<file path="src/rtl/xgriscv_fetch_queue_pkg.sv">
// Shared constants for the fetch queue: default depth, PC increment and queue entry width.
package xgriscv_fetch_queue_pkg;

    localparam int FQ_DEPTH = 4;
    localparam int PC_STEP  = 4;

    // A queue entry is {pc, instr}.
    function automatic int fqEntryW(input int addrW, input int instrW);
        return addrW + instrW;
    endfunction

endpackage

</file>
<file path="src/rtl/xgriscv_fetch_queue_if.sv">
// Fetch-queue boundary: redirect from EX, IMEM request/response, and the valid/ready link to ID.
interface xgriscv_fetch_queue_if
    import xgriscv_fetch_queue_pkg::*;
#(
    parameter int ADDR_W  = 32,
    parameter int INSTR_W = 32,
    parameter int CNT_W   = $clog2(FQ_DEPTH + 1)
);
    logic               redirect_i;
    logic [ADDR_W-1:0]  redirect_pc_i;
    logic               imem_req_o;
    logic [ADDR_W-1:0]  imem_addr_o;
    logic               imem_rvalid_i;
    logic [INSTR_W-1:0] imem_rdata_i;
    logic               out_valid_o;
    logic               out_ready_i;
    logic [INSTR_W-1:0] out_instr_o;
    logic [ADDR_W-1:0]  out_pc_o;
    logic [ADDR_W-1:0]  out_pcplus4_o;
    logic [CNT_W-1:0]   count_o;

    modport master (
        input  redirect_i, redirect_pc_i, imem_rvalid_i, imem_rdata_i, out_ready_i,
        output imem_req_o, imem_addr_o, out_valid_o, out_instr_o, out_pc_o,
               out_pcplus4_o, count_o
    );

    modport slave (
        output redirect_i, redirect_pc_i, imem_rvalid_i, imem_rdata_i, out_ready_i,
        input  imem_req_o, imem_addr_o, out_valid_o, out_instr_o, out_pc_o,
               out_pcplus4_o, count_o
    );
endinterface

</file>
<file path="src/rtl/xgriscv_fq_buf.sv">
// Circular entry store with wrap-at-DEPTH pointers (any DEPTH >= 2), occupancy count and clear.
// Head entry is read combinationally; push/pop are ignored in a clear cycle.
module xgriscv_fq_buf
    import xgriscv_fetch_queue_pkg::*;
#(
    parameter int DEPTH = FQ_DEPTH,
    parameter int WIDTH = fqEntryW(32, 32),
    parameter int CNT_W = $clog2(DEPTH + 1)
) (
    input  logic             clk,
    input  logic             reset,
    input  logic             clear,
    input  logic             push,
    input  logic [WIDTH-1:0] pushData,
    input  logic             pop,
    output logic [WIDTH-1:0] popData,
    output logic [CNT_W-1:0] count,
    output logic             full,
    output logic             empty
);
    localparam int PTR_W = $clog2(DEPTH);

    logic [WIDTH-1:0] mem [DEPTH];
    logic [PTR_W-1:0] rdPtr, wrPtr;

    function automatic logic [PTR_W-1:0] nextPtr(input logic [PTR_W-1:0] p);
        return (p == PTR_W'(DEPTH - 1)) ? '0 : p + PTR_W'(1);
    endfunction

    always_ff @(posedge clk or posedge reset) begin
        if (reset) begin
            rdPtr <= '0;
            wrPtr <= '0;
            count <= '0;
        end else if (clear) begin
            rdPtr <= '0;
            wrPtr <= '0;
            count <= '0;
        end else begin
            if (push) wrPtr <= nextPtr(wrPtr);
            if (pop)  rdPtr <= nextPtr(rdPtr);
            unique case ({push, pop})
                2'b10:   count <= count + CNT_W'(1);
                2'b01:   count <= count - CNT_W'(1);
                default: ;
            endcase
        end
    end

    always_ff @(posedge clk) begin
        if (push && !clear) mem[wrPtr] <= pushData;
    end

    assign popData = mem[rdPtr];
    assign full    = (count == CNT_W'(DEPTH));
    assign empty   = (count == '0);

endmodule

</file>
<file path="src/rtl/xgriscv_fetch_queue.sv">
// IF stage: owns the fetch PC, issues credit-limited 1-cycle IMEM reads and queues {pc, instr} for ID.
// Define XGRISCV_FQ_BYPASS_EN to hand a response straight to ID when the queue is empty.
module xgriscv_fetch_queue
    import xgriscv_fetch_queue_pkg::*;
#(
    parameter int                ADDR_W   = 32,
    parameter int                INSTR_W  = 32,
    parameter int                DEPTH    = FQ_DEPTH,
    parameter logic [ADDR_W-1:0] RESET_PC = '0
) (
    input logic                   clk,
    input logic                   reset,
    xgriscv_fetch_queue_if.master fq
);
    localparam int CNT_W   = $clog2(DEPTH + 1);
    localparam int OCC_W   = CNT_W + 1;
    localparam int ENTRY_W = fqEntryW(ADDR_W, INSTR_W);

    logic [ADDR_W-1:0]  fetchPc;
    logic [ADDR_W-1:0]  reqPc;
    logic               inflight;
    logic               issue;
    logic [OCC_W-1:0]   occupancy;
    logic               respAccept;
    logic               bypassSel;
    logic               push;
    logic               pop;
    logic               bufFull;
    logic               bufEmpty;
    logic [CNT_W-1:0]   count;
    logic [ENTRY_W-1:0] headEntry;
    logic               selVld;
    logic [ADDR_W-1:0]  selPc;
    logic [INSTR_W-1:0] selInstr;

    // Queued entries plus the outstanding read must fit, so a response always has a slot.
    assign occupancy  = {1'b0, count} + OCC_W'(inflight);
    assign issue      = !reset && !fq.redirect_i && (occupancy < OCC_W'(DEPTH));
    assign respAccept = !reset && !fq.redirect_i && fq.imem_rvalid_i;

`ifdef XGRISCV_FQ_BYPASS_EN
    assign bypassSel = !reset && bufEmpty && fq.imem_rvalid_i;
    assign push      = respAccept && !(bypassSel && fq.out_ready_i);
`else
    assign bypassSel = 1'b0;
    assign push      = respAccept;
`endif

    assign pop = fq.out_valid_o && fq.out_ready_i && !bufEmpty;

    always_ff @(posedge clk or posedge reset) begin
        if (reset) begin
            fetchPc  <= RESET_PC;
            reqPc    <= '0;
            inflight <= 1'b0;
        end else begin
            inflight <= issue;
            if (fq.redirect_i) begin
                fetchPc <= fq.redirect_pc_i & ~ADDR_W'(3);
            end else if (issue) begin
                fetchPc <= fetchPc + ADDR_W'(PC_STEP);
                reqPc   <= fetchPc;
            end
        end
    end

    xgriscv_fq_buf #(
        .DEPTH (DEPTH),
        .WIDTH (ENTRY_W),
        .CNT_W (CNT_W)
    ) u_buf (
        .clk      (clk),
        .reset    (reset),
        .clear    (fq.redirect_i),
        .push     (push),
        .pushData ({reqPc, fq.imem_rdata_i}),
        .pop      (pop),
        .popData  (headEntry),
        .count    (count),
        .full     (bufFull),
        .empty    (bufEmpty)
    );

    always_comb begin
        selVld   = 1'b0;
        selPc    = '0;
        selInstr = '0;
        if (bypassSel) begin
            selVld   = 1'b1;
            selPc    = reqPc;
            selInstr = fq.imem_rdata_i;
        end else if (!bufEmpty) begin
            selVld            = 1'b1;
            {selPc, selInstr} = headEntry;
        end
    end

    assign fq.imem_req_o    = issue;
    assign fq.imem_addr_o   = fetchPc;
    assign fq.out_valid_o   = selVld && !fq.redirect_i && !reset;
    assign fq.out_pc_o      = selPc;
    assign fq.out_instr_o   = selInstr;
    assign fq.out_pcplus4_o = selVld ? selPc + ADDR_W'(PC_STEP) : '0;
    assign fq.count_o       = count;

    a_no_push_when_full: assert property (@(posedge clk) disable iff (reset) !(push && bufFull));

endmodule

</file>
<file path="src/flat_wrapper.sv">
// flat-port wrapper written by rule: the top's interface ports become plain ports
module xgriscv_fetch_queue_flat import xgriscv_fetch_queue_pkg::*;
#(
    parameter int                ADDR_W   = 32,
    parameter int                INSTR_W  = 32,
    parameter int                DEPTH    = FQ_DEPTH,
    parameter logic [ADDR_W-1:0] RESET_PC = '0
)
  (clk, reset, fq_redirect_i, fq_redirect_pc_i, fq_imem_rvalid_i, fq_imem_rdata_i, fq_out_ready_i, fq_imem_req_o, fq_imem_addr_o, fq_out_valid_o, fq_out_instr_o, fq_out_pc_o, fq_out_pcplus4_o, fq_count_o);
  xgriscv_fetch_queue_if #(.ADDR_W(ADDR_W), .INSTR_W(INSTR_W), .CNT_W(3)) fq_i ();
  input logic clk;
  input logic reset;
  input wire logic [$bits(fq_i.redirect_i)-1:0] fq_redirect_i;
  input wire logic [$bits(fq_i.redirect_pc_i)-1:0] fq_redirect_pc_i;
  input wire logic [$bits(fq_i.imem_rvalid_i)-1:0] fq_imem_rvalid_i;
  input wire logic [$bits(fq_i.imem_rdata_i)-1:0] fq_imem_rdata_i;
  input wire logic [$bits(fq_i.out_ready_i)-1:0] fq_out_ready_i;
  output wire logic [$bits(fq_i.imem_req_o)-1:0] fq_imem_req_o;
  output wire logic [$bits(fq_i.imem_addr_o)-1:0] fq_imem_addr_o;
  output wire logic [$bits(fq_i.out_valid_o)-1:0] fq_out_valid_o;
  output wire logic [$bits(fq_i.out_instr_o)-1:0] fq_out_instr_o;
  output wire logic [$bits(fq_i.out_pc_o)-1:0] fq_out_pc_o;
  output wire logic [$bits(fq_i.out_pcplus4_o)-1:0] fq_out_pcplus4_o;
  output wire logic [$bits(fq_i.count_o)-1:0] fq_count_o;
  assign fq_i.redirect_i = fq_redirect_i;
  assign fq_i.redirect_pc_i = fq_redirect_pc_i;
  assign fq_i.imem_rvalid_i = fq_imem_rvalid_i;
  assign fq_i.imem_rdata_i = fq_imem_rdata_i;
  assign fq_i.out_ready_i = fq_out_ready_i;
  assign fq_imem_req_o = fq_i.imem_req_o;
  assign fq_imem_addr_o = fq_i.imem_addr_o;
  assign fq_out_valid_o = fq_i.out_valid_o;
  assign fq_out_instr_o = fq_i.out_instr_o;
  assign fq_out_pc_o = fq_i.out_pc_o;
  assign fq_out_pcplus4_o = fq_i.out_pcplus4_o;
  assign fq_count_o = fq_i.count_o;
  xgriscv_fetch_queue #(.ADDR_W(ADDR_W), .INSTR_W(INSTR_W), .DEPTH(DEPTH), .RESET_PC(RESET_PC)) u_core (.clk(clk), .reset(reset), .fq(fq_i));
endmodule
</file>
<file path="config.mk">
export PLATFORM = asap7
export DESIGN_NAME = xgriscv_fetch_queue_flat
export DESIGN_NICKNAME = d
export VERILOG_FILES = /design/src/rtl/xgriscv_fetch_queue_pkg.sv /design/src/rtl/xgriscv_fetch_queue_if.sv /design/src/rtl/xgriscv_fq_buf.sv /design/src/rtl/xgriscv_fetch_queue.sv /design/src/flat_wrapper.sv
export SDC_FILE = /design/constraint.sdc
export NUM_CORES = 1
export LEC_CHECK = 0
export BUFFER_PORTS_ARGS = -buffer_cell BUFx2_ASAP7_75t_R
export CAP_MARGIN = 20
export CORE_ASPECT_RATIO = 0.7
export CORE_MARGIN = 1
export CORE_UTILIZATION = 49
export CORNER = WC
export DETAILED_ROUTE_END_ITERATION = 7
export HOLD_SLACK_MARGIN = 2.0
export PLACE_DENSITY = 0.68
export SLEW_MARGIN = 20
export SYNTH_ARGS = -nofsm -noshare
export SYNTH_HDL_FRONTEND = slang
export SYNTH_SLANG_ARGS = --single-unit
</file>
<file path="constraint.sdc">
# times in ps, capacitances in fF
create_clock -name clk -period 890 [get_ports clk]
set_input_delay 178 -clock clk [delete_from_list [all_inputs] [get_ports clk]]
set_output_delay 178 -clock clk [all_outputs]
set_load 3 [all_outputs]
</file>
; ---- Word level (Yosys, flattened, before mapping)
; Memory sizes are Yosys's and may differ from the RTL's.
; Cells that the tools add are included.
[totals]
wordCells = 53
regBits = 72
ram_bits = 256
mem_count = 1
[classes]
n_eq_ne = 4
n_bitwise = 1
muxes = 16
magnitude_cmp = 1
addsub = 7
n_reduce_logical = 17
[mem_list]
columns = name, words, width, read_ports, rd_clocked_by_memory_dff, write_ports, line_no
row1 = u_core.u_buf.mem, 4, 64, 1, 0, 1, xgriscv_fq_buf.sv:23  ; logic [WIDTH-1:0] mem [DEPTH];
[op_table]
columns = op, count
row1 = $mux 32, 5
row2 = $add 32x3->32 const B, 2
row3 = $mux 2, 6
row4 = $logic_and 1x1->1, 8
row5 = $eq 2x2->1 const B, 3
row6 = $pmux 3 s2, 1
row7 = $reduce_bool 2->1, 3
row8 = $add 2x1->2 const B, 2
row9 = $add 3x1->4, 1
row10 = $lt 4x3->1 const B, 1
row11 = $add 3x1->3 const B, 1
row12 = $logic_not 1->1, 3
row13 = $logic_not 3->1, 1
row14 = $mux 1, 3
row15 = $mux 3, 1
row16 = $reduce_bool 3->1, 1
row17 = $sub 3x1->3 const B, 1
row18 = $eq 2x1->1 const B, 1
row19 = $reduce_and 2->1, 1
row20 = $not 1->1, 1

; ---- Logic depth before layout (Yosys ltp)
; Gate-level depths: netlist of run 1.
[depth]
word_depth = 9
mapped_depth = 11
depth_no_buf = 8

; ---- Hierarchy
; Synthesis of run 1 repeated with hierarchy kept, for this count alone.
[hier_totals]
hier_cells = 1820
hier_area_um2 = 239.579
[modules_own_cells]
columns = module, area_each_um2, instances, seq_area_each_um2, cells_per_inst
row1 = xgriscv_fq_buf, 174.537, 1, 77.303, 1301
row2 = xgriscv_fetch_queue, 65.041, 1, 23.124, 519

; ---- Worst setup path before layout of run 1
; No wires, ideal clock.
[synth_timing]
kind = input -> register
startpoint = in reset
endpoint = reg u_core.u_buf.count[1]
slack_ps = 92.4
stages = 6
arrival_ps = 764.3
required_ps = 856.7
path_buffers = 1
cell_sequence = INVx1 > AND3x1 > AO221x1 > OA21x2 > AO32x1 > BUFx2
[synth_via]
elab_chain_cells = 7
elab_cells_between_ends = 11
classes_between = 2 x eq/ne / 2 x mux / 7 x reduce/logical
[synth_lines]
columns = item, line_no
row1 = "start, declared", flat_wrapper.sv:12  ; input logic reset;
row2 = $logic_not 1->1 (*), "xgriscv_fetch_queue.sv:39, xgriscv_fetch_queue.sv:100"
row3 = $logic_and 1x1->1, xgriscv_fetch_queue.sv:100  ; assign fq.out_valid_o = selVld && !fq.redirect_i && !reset;
row4 = $logic_and 1x1->1 (2 in a row), xgriscv_fetch_queue.sv:49  ; assign pop = fq.out_valid_o && fq.out_ready_i && !bufEmpty;
row5 = $eq 2x1->1 / $eq 2x2->1 (equally long branches), xgriscv_fq_buf.sv:42  ; unique case ({push, pop})
row6 = $pmux 3 s2, xgriscv_fq_buf.sv:42
row7 = $mux 3, xgriscv_fq_buf.sv:35  ; end else if (clear) begin
row8 = "end signal, assigned", xgriscv_fq_buf.sv:43  ; 2'b10: count <= count + CNT_W'(1);
row9 = "end signal, assigned", xgriscv_fq_buf.sv:44  ; 2'b01: count <= count - CNT_W'(1);
row10 = "end, declared", xgriscv_fq_buf.sv:17  ; output logic [CNT_W-1:0] count,
; Mark *: on every way between the ends. The rest lies on a longest branch, timed or not.
; A chain may end at the register's enable or synchronous reset.

; ---- Final worst setup path of run 1
[layout_timing]
startpoint = reg u_core.u_buf.rdPtr[0]
endpoint = out fq_out_pcplus4_o[21]
[layout_via]
elab_chain_cells = 4
[layout_lines]
columns = item, line_no
row1 = "start, declared", xgriscv_fq_buf.sv:24  ; logic [PTR_W-1:0] rdPtr, wrPtr;
row2 = "start signal, assigned", xgriscv_fq_buf.sv:41  ; if (pop) rdPtr <= nextPtr(rdPtr);
row3 = $mem_v2 4x64, n/a
row4 = $mux 32, xgriscv_fetch_queue.sv:92  ; end else if (!bufEmpty) begin
row5 = $add 32x3->32, xgriscv_fetch_queue.sv:103  ; assign fq.out_pcplus4_o = selVld ? selPc + ADDR_W'(PC_STEP) : '0;
row6 = $mux 32, xgriscv_fetch_queue.sv:103
row7 = "end, declared", flat_wrapper.sv:23  ; output wire logic [$bits(fq_i.out_pcplus4_o)-1:0] fq_out_pcplus4_o;
; Every way passes these cells.

==> flow_metrics.tcl, run 1 <==
set metrics [dict create \
    via_per_inst 7.513 \
    m3_usage 0.1986 \
    required_ps 712 \
    drt-initial-drc-count 326 \
    clk_pin_slew_worst_paths_ps 28 \
    p_sw_frac 0.2850 \
    holdBufCountCts 0 \
    final_period_minus_worst_setup_slack_ps 893.6 \
    syn_area_per_cell_sq_um 0.1313 \
    post-route-util 0.5534 \
    nNetsFinal 2018 \
    clock_path_buffers 3 \
    post_drt_wl_per_cell_um 2.301 \
    multiInputGateArea_sq_um 112.5 \
    worstSetupStartpoint "u_core.u_buf.rdPtr[0]" \
    dr.pass1.iters 4 \
    synth_largest_area_cell "DFFHQNx1" \
    critical_path.startpoint_type "flip-flop" \
    min_from "u_core.u_buf.mem[2][52]" \
    layout_setup_ws_ps -3.587 \
    critical_path_class "flip-flop to output pin" \
    leakagePower_uw 3.255 \
    yosys-top-cells-area "DFFHQNx1 (32%), DFFASRHQNx1 (11%), AND2x2 (7.9%)" \
    hold_class "flip-flop to flip-flop" \
    use_m2 0.2587 \
    synth_top_area_share 0.3175 \
    r2r_end "u_core.fq.imem_addr_o[30]" \
    slew_headroom 0.2763 \
    start_util 0.4973 \
    skew_ps 14.25 \
    whs_path_depth 1 \
    grt_pass1_vias 14400 \
    p_seq_frac 0.509 \
    numPortBuffers 193 \
    cts_root_buf "BUFx8" \
    yosysWarnings 1 \
    slew_violations 0 \
    grt_max_degree 96 \
    cts_tree "built" \
    combPwrFrac 0.227 \
    die_height_um 20.04 \
    fp-row-count 66 \
    die_area_sq_um 556.5 \
    syn_to_final_growth_pct 11.28 \
    grt_most_used_layer "M2" \
    reg2reg_setup_slack_ps 251 \
    nFillCells 2398 \
    setup_viol 5 \
    ys_seq_area_frac 0.4306 \
    drtAntennaViolNets 0 \
    vdd_drop_max_mv 1.966 \
    drc 0 \
    synth-seq-cells 316 \
    worstPathArrival_ps 716 \
    synth.distinct_cells 40 \
    syn_area_sq_um 227.8 \
    totalPowerFinal_uw 927.5 \
    power_switching_uw 264.3 \
    track_usage 0.1022 \
    cts-buffers-inserted 18 \
    fin_crit_sh 1.004 \
    violations "setup timing" \
    design.core.area_sq_um 458.0 \
    pwr-share-clk 0.263 \
    fmax_mhz 1119 \
    dp_slack_ps 45.08 \
    n_antenna_cell 0 \
    r2r_start "u_core.fq.imem_addr_o[2]" \
    synth-async-reset-ratio 0.2152 \
    path_max_fanout 6 \
    status "finished, violations left" \
    clock-sinks 316 \
    synth_cells 1735 \
    cap_viol_max_count 0 \
    grt_first_pass_wirelength_mm 7.490 \
    rsz0062_at_grt "yes" \
    clk_latency_ps 129 \
    vias 15980 \
    p_per_area_nw_per_um2 3659 \
    p_int_uw 659.9 \
    cts-htree-levels 1 \
    die_x_um 27.77 \
    ff_latch_area_sq_um 98.09 \
    ioPinCount 202 \
    r2r_cells 7 \
    worst_slew_pin_slew_ps 231.6 \
    grt_overflow_total 0 \
    dpl.hpwl_mm 3.186 \
    gp_congestion 0.5515 \
    m4_usage 0.02012 \
    endpoint_kind "output pin" \
    drive_gt1_frac 0.3952 \
    hold_path_end "u_core.u_buf.mem[2][52]" \
    hold_viol_final 0 \
    wl_mm 4.895 \
    dominantRegCellSynth "DFFHQNx1" \
]
==> kinds of logic after synthesis <==
family,synth area share
xor+xnor,0.01645
other cells,0.0003840
flops,0.4306
simple gates,0.2150
compound gates,0.2606
buf+inv,0.07700
==> placed cells by master (no fill, tap or decap), types with 6 or more instances in the layout <==
cell type	synthesis	routed
OR3x1	17	17
TIELOx1	1	6
DFFHQNx1	248	248
BUFx16f	0	16
NOR2x1	82	82
AND2x2	205	205
AOI21x1	108	108
OR4x1	11	11
AO21x1	186	186
BUFx2	121	214
AO222x2	6	6
OA211x2	108	108
XNOR2x2	9	9
OAI21x1	20	20
BUFx4f	0	6
BUFx3	6	21
NAND2x1	158	156
AO32x1	18	18
DFFASRHQNx1	68	68
TIEHIx1	1	68
OR2x2	32	32
BUFx6f	5	8
AO221x1	8	8
XOR2x2	10	10
AND3x1	25	21
INVx1	151	148
OA21x2	99	99
==> cells in the mapped netlist (all sizes together) (2+ instances only) <==
cell type / count
XOR2: 14
NAND2: 158
DFFHQN: 248
AO21: 186
AO221: 8
AND2: 205
AOI211: 4
AO22: 2
AOI21: 108
INV: 152
NOR2: 82
OR3: 18
NAND3: 2
AND4: 7
OR2: 32
XNOR2: 9
AND5: 4
BUF: 135
AO222: 6
DFFASRHQN: 68
OA211: 108
OA21: 99
OAI21: 20
OR4: 11
AND3: 26
AO32: 18
==> worst max-delay path, stage by stage, from the launching register on <==
cell,delay [ps]
DFFASRHQNx1,124
BUFx12,59
BUFx2,37
OA211x2,45
OA222x2,57
AND5x2,64
AND5x2,79
AND3x1,51
XOR2x1,36
BUFx3,33
==> per-layer routing <==
| layer | vias up | wire, um |
|---|---|---|
| M6 | 0 | 0 |
| M1 | 6118 | - |
| M4 | 173 | 425 |
| M2 | 8845 | 2006 |
| M5 | 0 | 172 |
| M7 | - | 0 |
| M3 | 844 | 2291 |
==> what timing repair did <==
| item | in CTS | in global routing |
|---|---|---|
| endpoints found under the hold margin | 0 | 0 |
| endpoints found under the setup margin | 30 | 33 |
| setup buffers | 15 | 8 |
| resized for setup | 19 | 25 |
| pin swaps | 6 | 10 |
| cloned | 2 | 2 |
==> registers in the layout, summed over array words and instances, names as in the netlist <==
signal	count
u_core.u_buf.mem	248
u_core.u_buf.wrPtr	2
u_core.inflight	1
u_core.u_buf.rdPtr	2
u_core.u_buf.count	3
u_core.fq.imem_addr_o	30
u_core.reqPc	30
==> metrics by stage <==
step | cell area, sq um | instances | hold WS (ps) | setup TNS (ps)
final | 253.5 | 2127 | 75.56 | -8.856
after global routing | 253.5 | 2127 | 76.26 | -170.3
after CTS | 251.8 | 2116 | 76.21 | -0.8523
after detailed placement | 242.3 | 2067 | 76.12 | 0
after floorplan | 230.9 | 1807 | 73.50 | 0
after global placement | 242.3 | 2067 | 75.34 | 0
==> how the worst max path moves through the flow <==
| stage | to | slack, ps | cells after the start |
|---|---|---|---|
| global placement | fq_out_pcplus4_o[25] | 51 | 9 |
| floorplan | u_core.u_buf.count[1] | 92 | 6 |
| detailed placement | fq_out_pcplus4_o[25] | 45 | 9 |
| global route | fq_out_pcplus4_o[31] | -25 | 10 |
| CTS | fq_out_pcplus4_o[30] | -0.9 | 10 |
| finish | fq_out_pcplus4_o[21] | -4 | 9 |
==> layout make-up <==
cell class / instances / share of cell area
clock buffers: 25 / 0.02640
clock inverters: 7 / 0.003221
inverters: 152 / 0.02669
multi-input cells: 1130 / 0.4437
flip-flops and latches: 316 / 0.3870
well taps: 166 / 0.01909
tie cells: 74 / 0.01277
repair buffers: 256 / 0.08098
repair inverters: 1 / 0.0002301
==> power groups by stage <==
stage / clock, uW / sequential [uW] / combinational [uW]
after global routing: 256 / 476 / 222
after floorplan: 0 / 476 / 173
after detailed placement: 0 / 482 / 207
final: 244 / 472 / 211
after global placement: 0 / 482 / 204
after CTS: 247 / 473 / 209
Power figures use the tool's default switching activity.
==> run 2, diff against run 1 <==
--- a/config.mk
+++ b/config.mk
@@ -14,6 +14,7 @@
 export DETAILED_ROUTE_END_ITERATION = 7
 export HOLD_SLACK_MARGIN = 2.0
 export PLACE_DENSITY = 0.68
+export SKIP_LAST_GASP = 1
 export SLEW_MARGIN = 20
 export SYNTH_ARGS = -nofsm -noshare
 export SYNTH_HDL_FRONTEND = slang
==> flow_metrics.tcl, run 2 (synthesis results as in run 1) <==
set metrics [dict create \
    dpl.hpwl_mm 3.186 \
    drc 0 \
    track_usage 0.1022 \
    drt-initial-drc-count 328 \
    cts_root_buf "BUFx8" \
    worst_slew_pin_slew_ps 232.9 \
    skew_ps 14.15 \
    die_height_um 20.04 \
    clk_latency_ps 129 \
    grt_first_pass_wirelength_mm 7.490 \
    hold_path_end "u_core.u_buf.mem[2][52]" \
    post-route-util 0.5530 \
    leakagePower_uw 3.245 \
    cts_tree "built" \
    start_util 0.4973 \
    whs_path_depth 1 \
    post_drt_wl_per_cell_um 2.303 \
    gp_congestion 0.5515 \
    die_x_um 27.77 \
    multiInputGateArea_sq_um 112.5 \
    cts-htree-levels 1 \
    numPortBuffers 193 \
    path_max_fanout 6 \
    nNetsFinal 2018 \
    dp.cells 2067 \
    hold_viol_final 0 \
    fin_tns_setup_ps -26.12 \
    design.core.area_sq_um 458.0 \
    r2r_start "u_core.fq.imem_addr_o[2]" \
    mostFrequentLayoutCells "DFFHQNx1 (248), BUFx2 (219), AND2x2 (205), AO21x1 (186), NAND2x1 (156)" \
    path_cells "BUFx12, BUFx6f, OR2x2, OA211x2, AOI211x1, AND4x2, AND3x2, AND3x1, OA21x2, BUFx2" \
    slew_headroom 0.2722 \
    largest_reg_flops 248 \
    rsz0062_at_grt "yes" \
    drtAntennaViolNets 0 \
    r2r_end "u_core.fq.imem_addr_o[30]" \
    slew_violations 0 \
    reg2reg_setup_slack_ps 251 \
    fmax_mhz 1114 \
    ff_latch_area_sq_um 98.09 \
    required_ps 712 \
    grt_overflow_total 0 \
    ioPinCount 202 \
    dr.pass1.iters 4 \
    critical_path.startpoint_type "flip-flop" \
    fp-row-count 66 \
    grt_pass1_vias 14400 \
    final_common_cell "DFFHQNx1" \
    fin_crit_sh 1.008 \
    crit_family "simple AND/OR/NAND/NOR gates" \
    final_period_minus_worst_setup_slack_ps 897.5 \
    nFillCells 2401 \
    regMostFlops "u_core.u_buf.mem" \
    wl_mm 4.898 \
    clock_path_buffers 3 \
    critical_path_class "flip-flop to output pin" \
    clock-sinks 316 \
    totalPowerFinal_uw 926.8 \
    vias 15990 \
    clk_pin_slew_worst_paths_ps 28 \
    vdd_drop_max_mv 1.959 \
    n_antenna_cell 0 \
    syn_to_final_growth_pct 11.20 \
    critical_path_buf_inv_count 3 \
    endpoint_kind "output pin" \
    p_per_area_nw_per_um2 3659 \
    cp_slowest_cell "DFFASRHQNx1" \
    hold_class "flip-flop to flip-flop" \
    min_from "u_core.u_buf.mem[2][52]" \
    fin_cells 2127 \
    violations "setup timing" \
    cap_viol_max_count 0 \
    layout_setup_ws_ps -7.545 \
    cts-buffers-inserted 18 \
    critPathMaxStageDelay_ps 129 \
    r2r_cells 7 \
    drive_gt1_frac 0.3952 \
    setup_viol 5 \
    via_per_inst 7.517 \
    worstPathArrival_ps 720 \
    status "finished, violations left" \
    grt_max_degree 96 \
    die_area_sq_um 556.5 \
]
[run 2: cell types whose count changed in the layout (fill, tap and decap cells not counted)]
| cell | delta |
|---|---|
| BUFx2 | +5 |
| BUFx3 | -3 |
| BUFx6f | -2 |
[run 2: worst register-to-register path, stage by stage, from the launching register on]
cell	delay (ps)
DFFASRHQNx1	110
OR3x1	81
OR4x1	94
OR4x1	108
OR3x2	90
OR2x2	46
OA211x2	49
OR3x1	46
[run 2: cell type report]
type                            count  share of cell area
Tie cell                           74             0.01278
Timing Repair inverter              1           0.0002302
Clock inverter                      7            0.003223
Clock buffer                       25             0.02642
Timing Repair Buffer              256             0.08029
Tap cell                          166             0.01911
Inverter                          152             0.02671
Multi-Input combinational cell   1130              0.4440
Sequential cell                   316              0.3872
[run 2: power by group]
group	internal [uW]	switching [uW]
Clock	127	117
Combinational	112	95.8
Sequential	420	50.9
Total	659	264
[run 2: layer usage]
layer  up-vias  wire length, um  GRT usage
M1        6118                -          -
M2        8873             2012     0.2587
M3         825             2292     0.1986
M4         173              422    0.02012
M5           0              172    0.02228
M6           0                0          0
M7           -                0          0
[run 2: how the worst max path moves through the flow]
stage	depth (start not counted)	to	slack, ps	from
floorplan	6	u_core.u_buf.count[1]	92	reset
global placement	9	fq_out_pcplus4_o[25]	51	u_core.u_buf.rdPtr[0]
CTS	10	fq_out_pcplus4_o[30]	-0.9	u_core.u_buf.rdPtr[0]
global route	10	fq_out_pcplus4_o[29]	-24	u_core.u_buf.rdPtr[0]
finish	10	fq_out_pcplus4_o[29]	-8	u_core.u_buf.rdPtr[0]
detailed placement	9	fq_out_pcplus4_o[25]	45	u_core.u_buf.rdPtr[0]
[run 2: metrics by stage]
stage          setup WS (ps)  hold slack (ps)  instance area, sq um
2_1_floorplan          92.40            73.50                 230.9
3_3_place_gp           50.61            75.34                 242.3
3_5_place_dp           45.08            76.12                 242.3
4_1_cts              -0.8523            76.21                 251.8
5_1_grt               -24.44            76.26                 253.3
6_report              -7.545            75.57                 253.3
[run 2: what timing repair did]
| item | in CTS | in global routing |
|---|---|---|
| setup endpoints to repair | 30 | 33 |
| resized for setup | 19 | 18 |
| setup buffers | 15 | 8 |
| cloned | 2 | 2 |
| hold buffers | 0 | 0 |
| pin swaps | 6 | 9 |
==> run 3, diff against run 2 <==
--- a/config.mk
+++ b/config.mk
@@ -13,7 +13,7 @@
 export CORNER = WC
 export DETAILED_ROUTE_END_ITERATION = 7
 export HOLD_SLACK_MARGIN = 2.0
-export PLACE_DENSITY = 0.68
+export PLACE_DENSITY = 0.7
 export SKIP_LAST_GASP = 1
 export SLEW_MARGIN = 20
 export SYNTH_ARGS = -nofsm -noshare
==> flow_metrics.tcl, run 3 (synthesis results as in run 1) <==
set metrics [dict create \
    path_max_fanout 5 \
    n_antenna_cell 0 \
    setup_viol 1 \
    dpl.hpwl_mm 3.261 \
    post_dp_cell_area_sq_um 243.2 \
    clk_latency_ps 128 \
    critical_path.startpoint_type "flip-flop" \
    syn_to_final_growth_pct 12.42 \
    dp_slack_ps 35.18 \
    p_per_area_nw_per_um2 3615 \
    clk_pin_slew_worst_paths_ps 27 \
    critical_path_class "flip-flop to output pin" \
    regMostFlops "u_core.u_buf.mem" \
    rsz0062_at_grt "yes" \
    fin_tns_setup_ps -0.4826 \
    violations "setup timing" \
    cp_slowest_cell "DFFASRHQNx1" \
    hold_slack_ps 75.02 \
    endpoint_kind "output pin" \
    final_common_cell "DFFHQNx1" \
    worstPathArrival_ps 712 \
    clock-sinks 316 \
    hold_class "flip-flop to flip-flop" \
    layout_setup_ws_ps -0.4826 \
    fp-row-count 66 \
    slew_headroom 0.2635 \
    hold_viol_final 0 \
    slew_violations 0 \
    fmax_mhz 1123 \
    fin_crit_sh 1.001 \
    die_height_um 20.04 \
    gp_congestion 0.5622 \
    cap_viol_max_count 0 \
    drc 0 \
    vias 16170 \
    grt_pass1_vias 14900 \
    start_util 0.4973 \
    cts-buffers-inserted 18 \
    reg2reg_setup_slack_ps 242 \
    design.core.area_sq_um 458.0 \
    die_x_um 27.77 \
    cts-htree-levels 1 \
    post_drt_wl_per_cell_um 2.338 \
    mostFrequentLayoutCells "DFFHQNx1 (248), BUFx2 (220), AND2x2 (205), AO21x1 (185), NAND2x1 (158)" \
    cts_tree "built" \
    largest_reg_flops 248 \
    leakagePower_uw 3.345 \
    drtAntennaViolNets 0 \
    cts_root_buf "BUFx8" \
    finalInstanceArea_sq_um 256.1 \
    drive_gt1_frac 0.3980 \
    grt_max_degree 81 \
    via_per_inst 7.553 \
    die_area_sq_um 556.5 \
    path_cells "BUFx12, BUFx6f, NAND2x1, OA211x2, OA222x2, AND5x2, AND5x2, BUFx6f, AO21x1, AND2x2, BUFx2" \
    ioPinCount 202 \
    clock_path_buffers 3 \
    dr.pass1.iters 5 \
    worst_slew_pin_slew_ps 235.7 \
    grt_overflow_total 0 \
    critPathMaxStageDelay_ps 107 \
    grt_first_pass_wirelength_mm 7.699 \
    required_ps 712 \
    status "finished, violations left" \
    drt-initial-drc-count 394 \
    wl_mm 5.005 \
    holdBufCountCts 0 \
    skew_ps 13.55 \
    final_period_minus_worst_setup_slack_ps 890.5 \
    vdd_drop_max_mv 1.656 \
    nFillCells 2438 \
    track_usage 0.1054 \
    numPortBuffers 193 \
    nNetsFinal 2032 \
]
run 3: cell types whose count changed in the layout (fill, tap and decap cells not counted), moves of 3 or more:
cell / previous run / this run
BUFx8: 3 / 6
INVx3: 5 / 2
BUFx16f: 16 / 19
BUFx6f: 6 / 15
run 3: final timing paths:
kind | from | end | cells past startpoint
setup / recovery | u_core.u_buf.rdPtr[1] | fq_out_pcplus4_o[27] | 11
hold / removal | u_core.u_buf.mem[2][42] | u_core.u_buf.mem[2][42] | 1
setup reg to reg | u_core.u_buf.count[0] | u_core.fq.imem_addr_o[24] | 9
hold reg to reg | u_core.u_buf.mem[2][42] | u_core.u_buf.mem[2][42] | 1
max in group asynchronous | reset | u_core.fq.imem_addr_o[28] | 5
min in group asynchronous | reset | u_core.u_buf.count[2] | 2
run 3: worst max-delay path: cells and delay by family, from the launching register on:
kind	cells	cell delay, ps
AOI/OAI and AO/OA	3	126
buffers and inverters	4	151
and+or+nand+nor	4	196
DFF	1	107
run 3: cell type report:
cell class	count	area (sq um)	area share
flip-flops and latches	316	98.09	0.3831
clock buffers	29	7.042	0.02750
repair buffers	270	23.24	0.09075
tie cells	74	3.237	0.01264
inverters	152	6.794	0.02653
clock inverters	3	0.2187	0.0008540
well taps	166	4.841	0.01890
multi-input cells	1131	112.6	0.4398
run 3: timing repair:
action,CTS,global route
endpoints found under the setup margin,17,14
gates resized for setup,37,9
setup buffers,18,7
endpoints found under the hold margin,0,0
gates cloned,3,3
pin swaps,10,9
run 3: layer usage:
metal | vias to the layer above | routed length [um] | share of wire | track usage
M6 | 0 | 0 | 0 | 0
M1 | 6150 | - | - | -
M2 | 8904 | 2018 | 0.40 | 0.2646
M7 | - | 0 | 0 | 0
M4 | 196 | 449 | 0.090 | 0.02081
M5 | 0 | 182 | 0.036 | 0.02465
M3 | 922 | 2354 | 0.47 | 0.2054
run 3: report_power, final:
group | switching (uW) | internal [uW] | leakage (uW) | total, uW
sequential | 50.8 | 421 | 0.906 | 472
clock | 113 | 129 | 0.152 | 242
combinational | 96.2 | 113 | 2.29 | 212
run 3: metrics by stage:
| step | power [uW] | util | std cells |
|---|---|---|---|
| floorplan | 648.3 | - | 1807 |
| global placement | 686.5 | 0.5299 | 2070 |
| detailed placement | 690.2 | 0.5310 | 2074 |
| CTS | 928.2 | 0.5542 | 2127 |
| global route | 953.3 | 0.5591 | 2141 |
| finish | 925.7 | 0.5591 | 2141 |
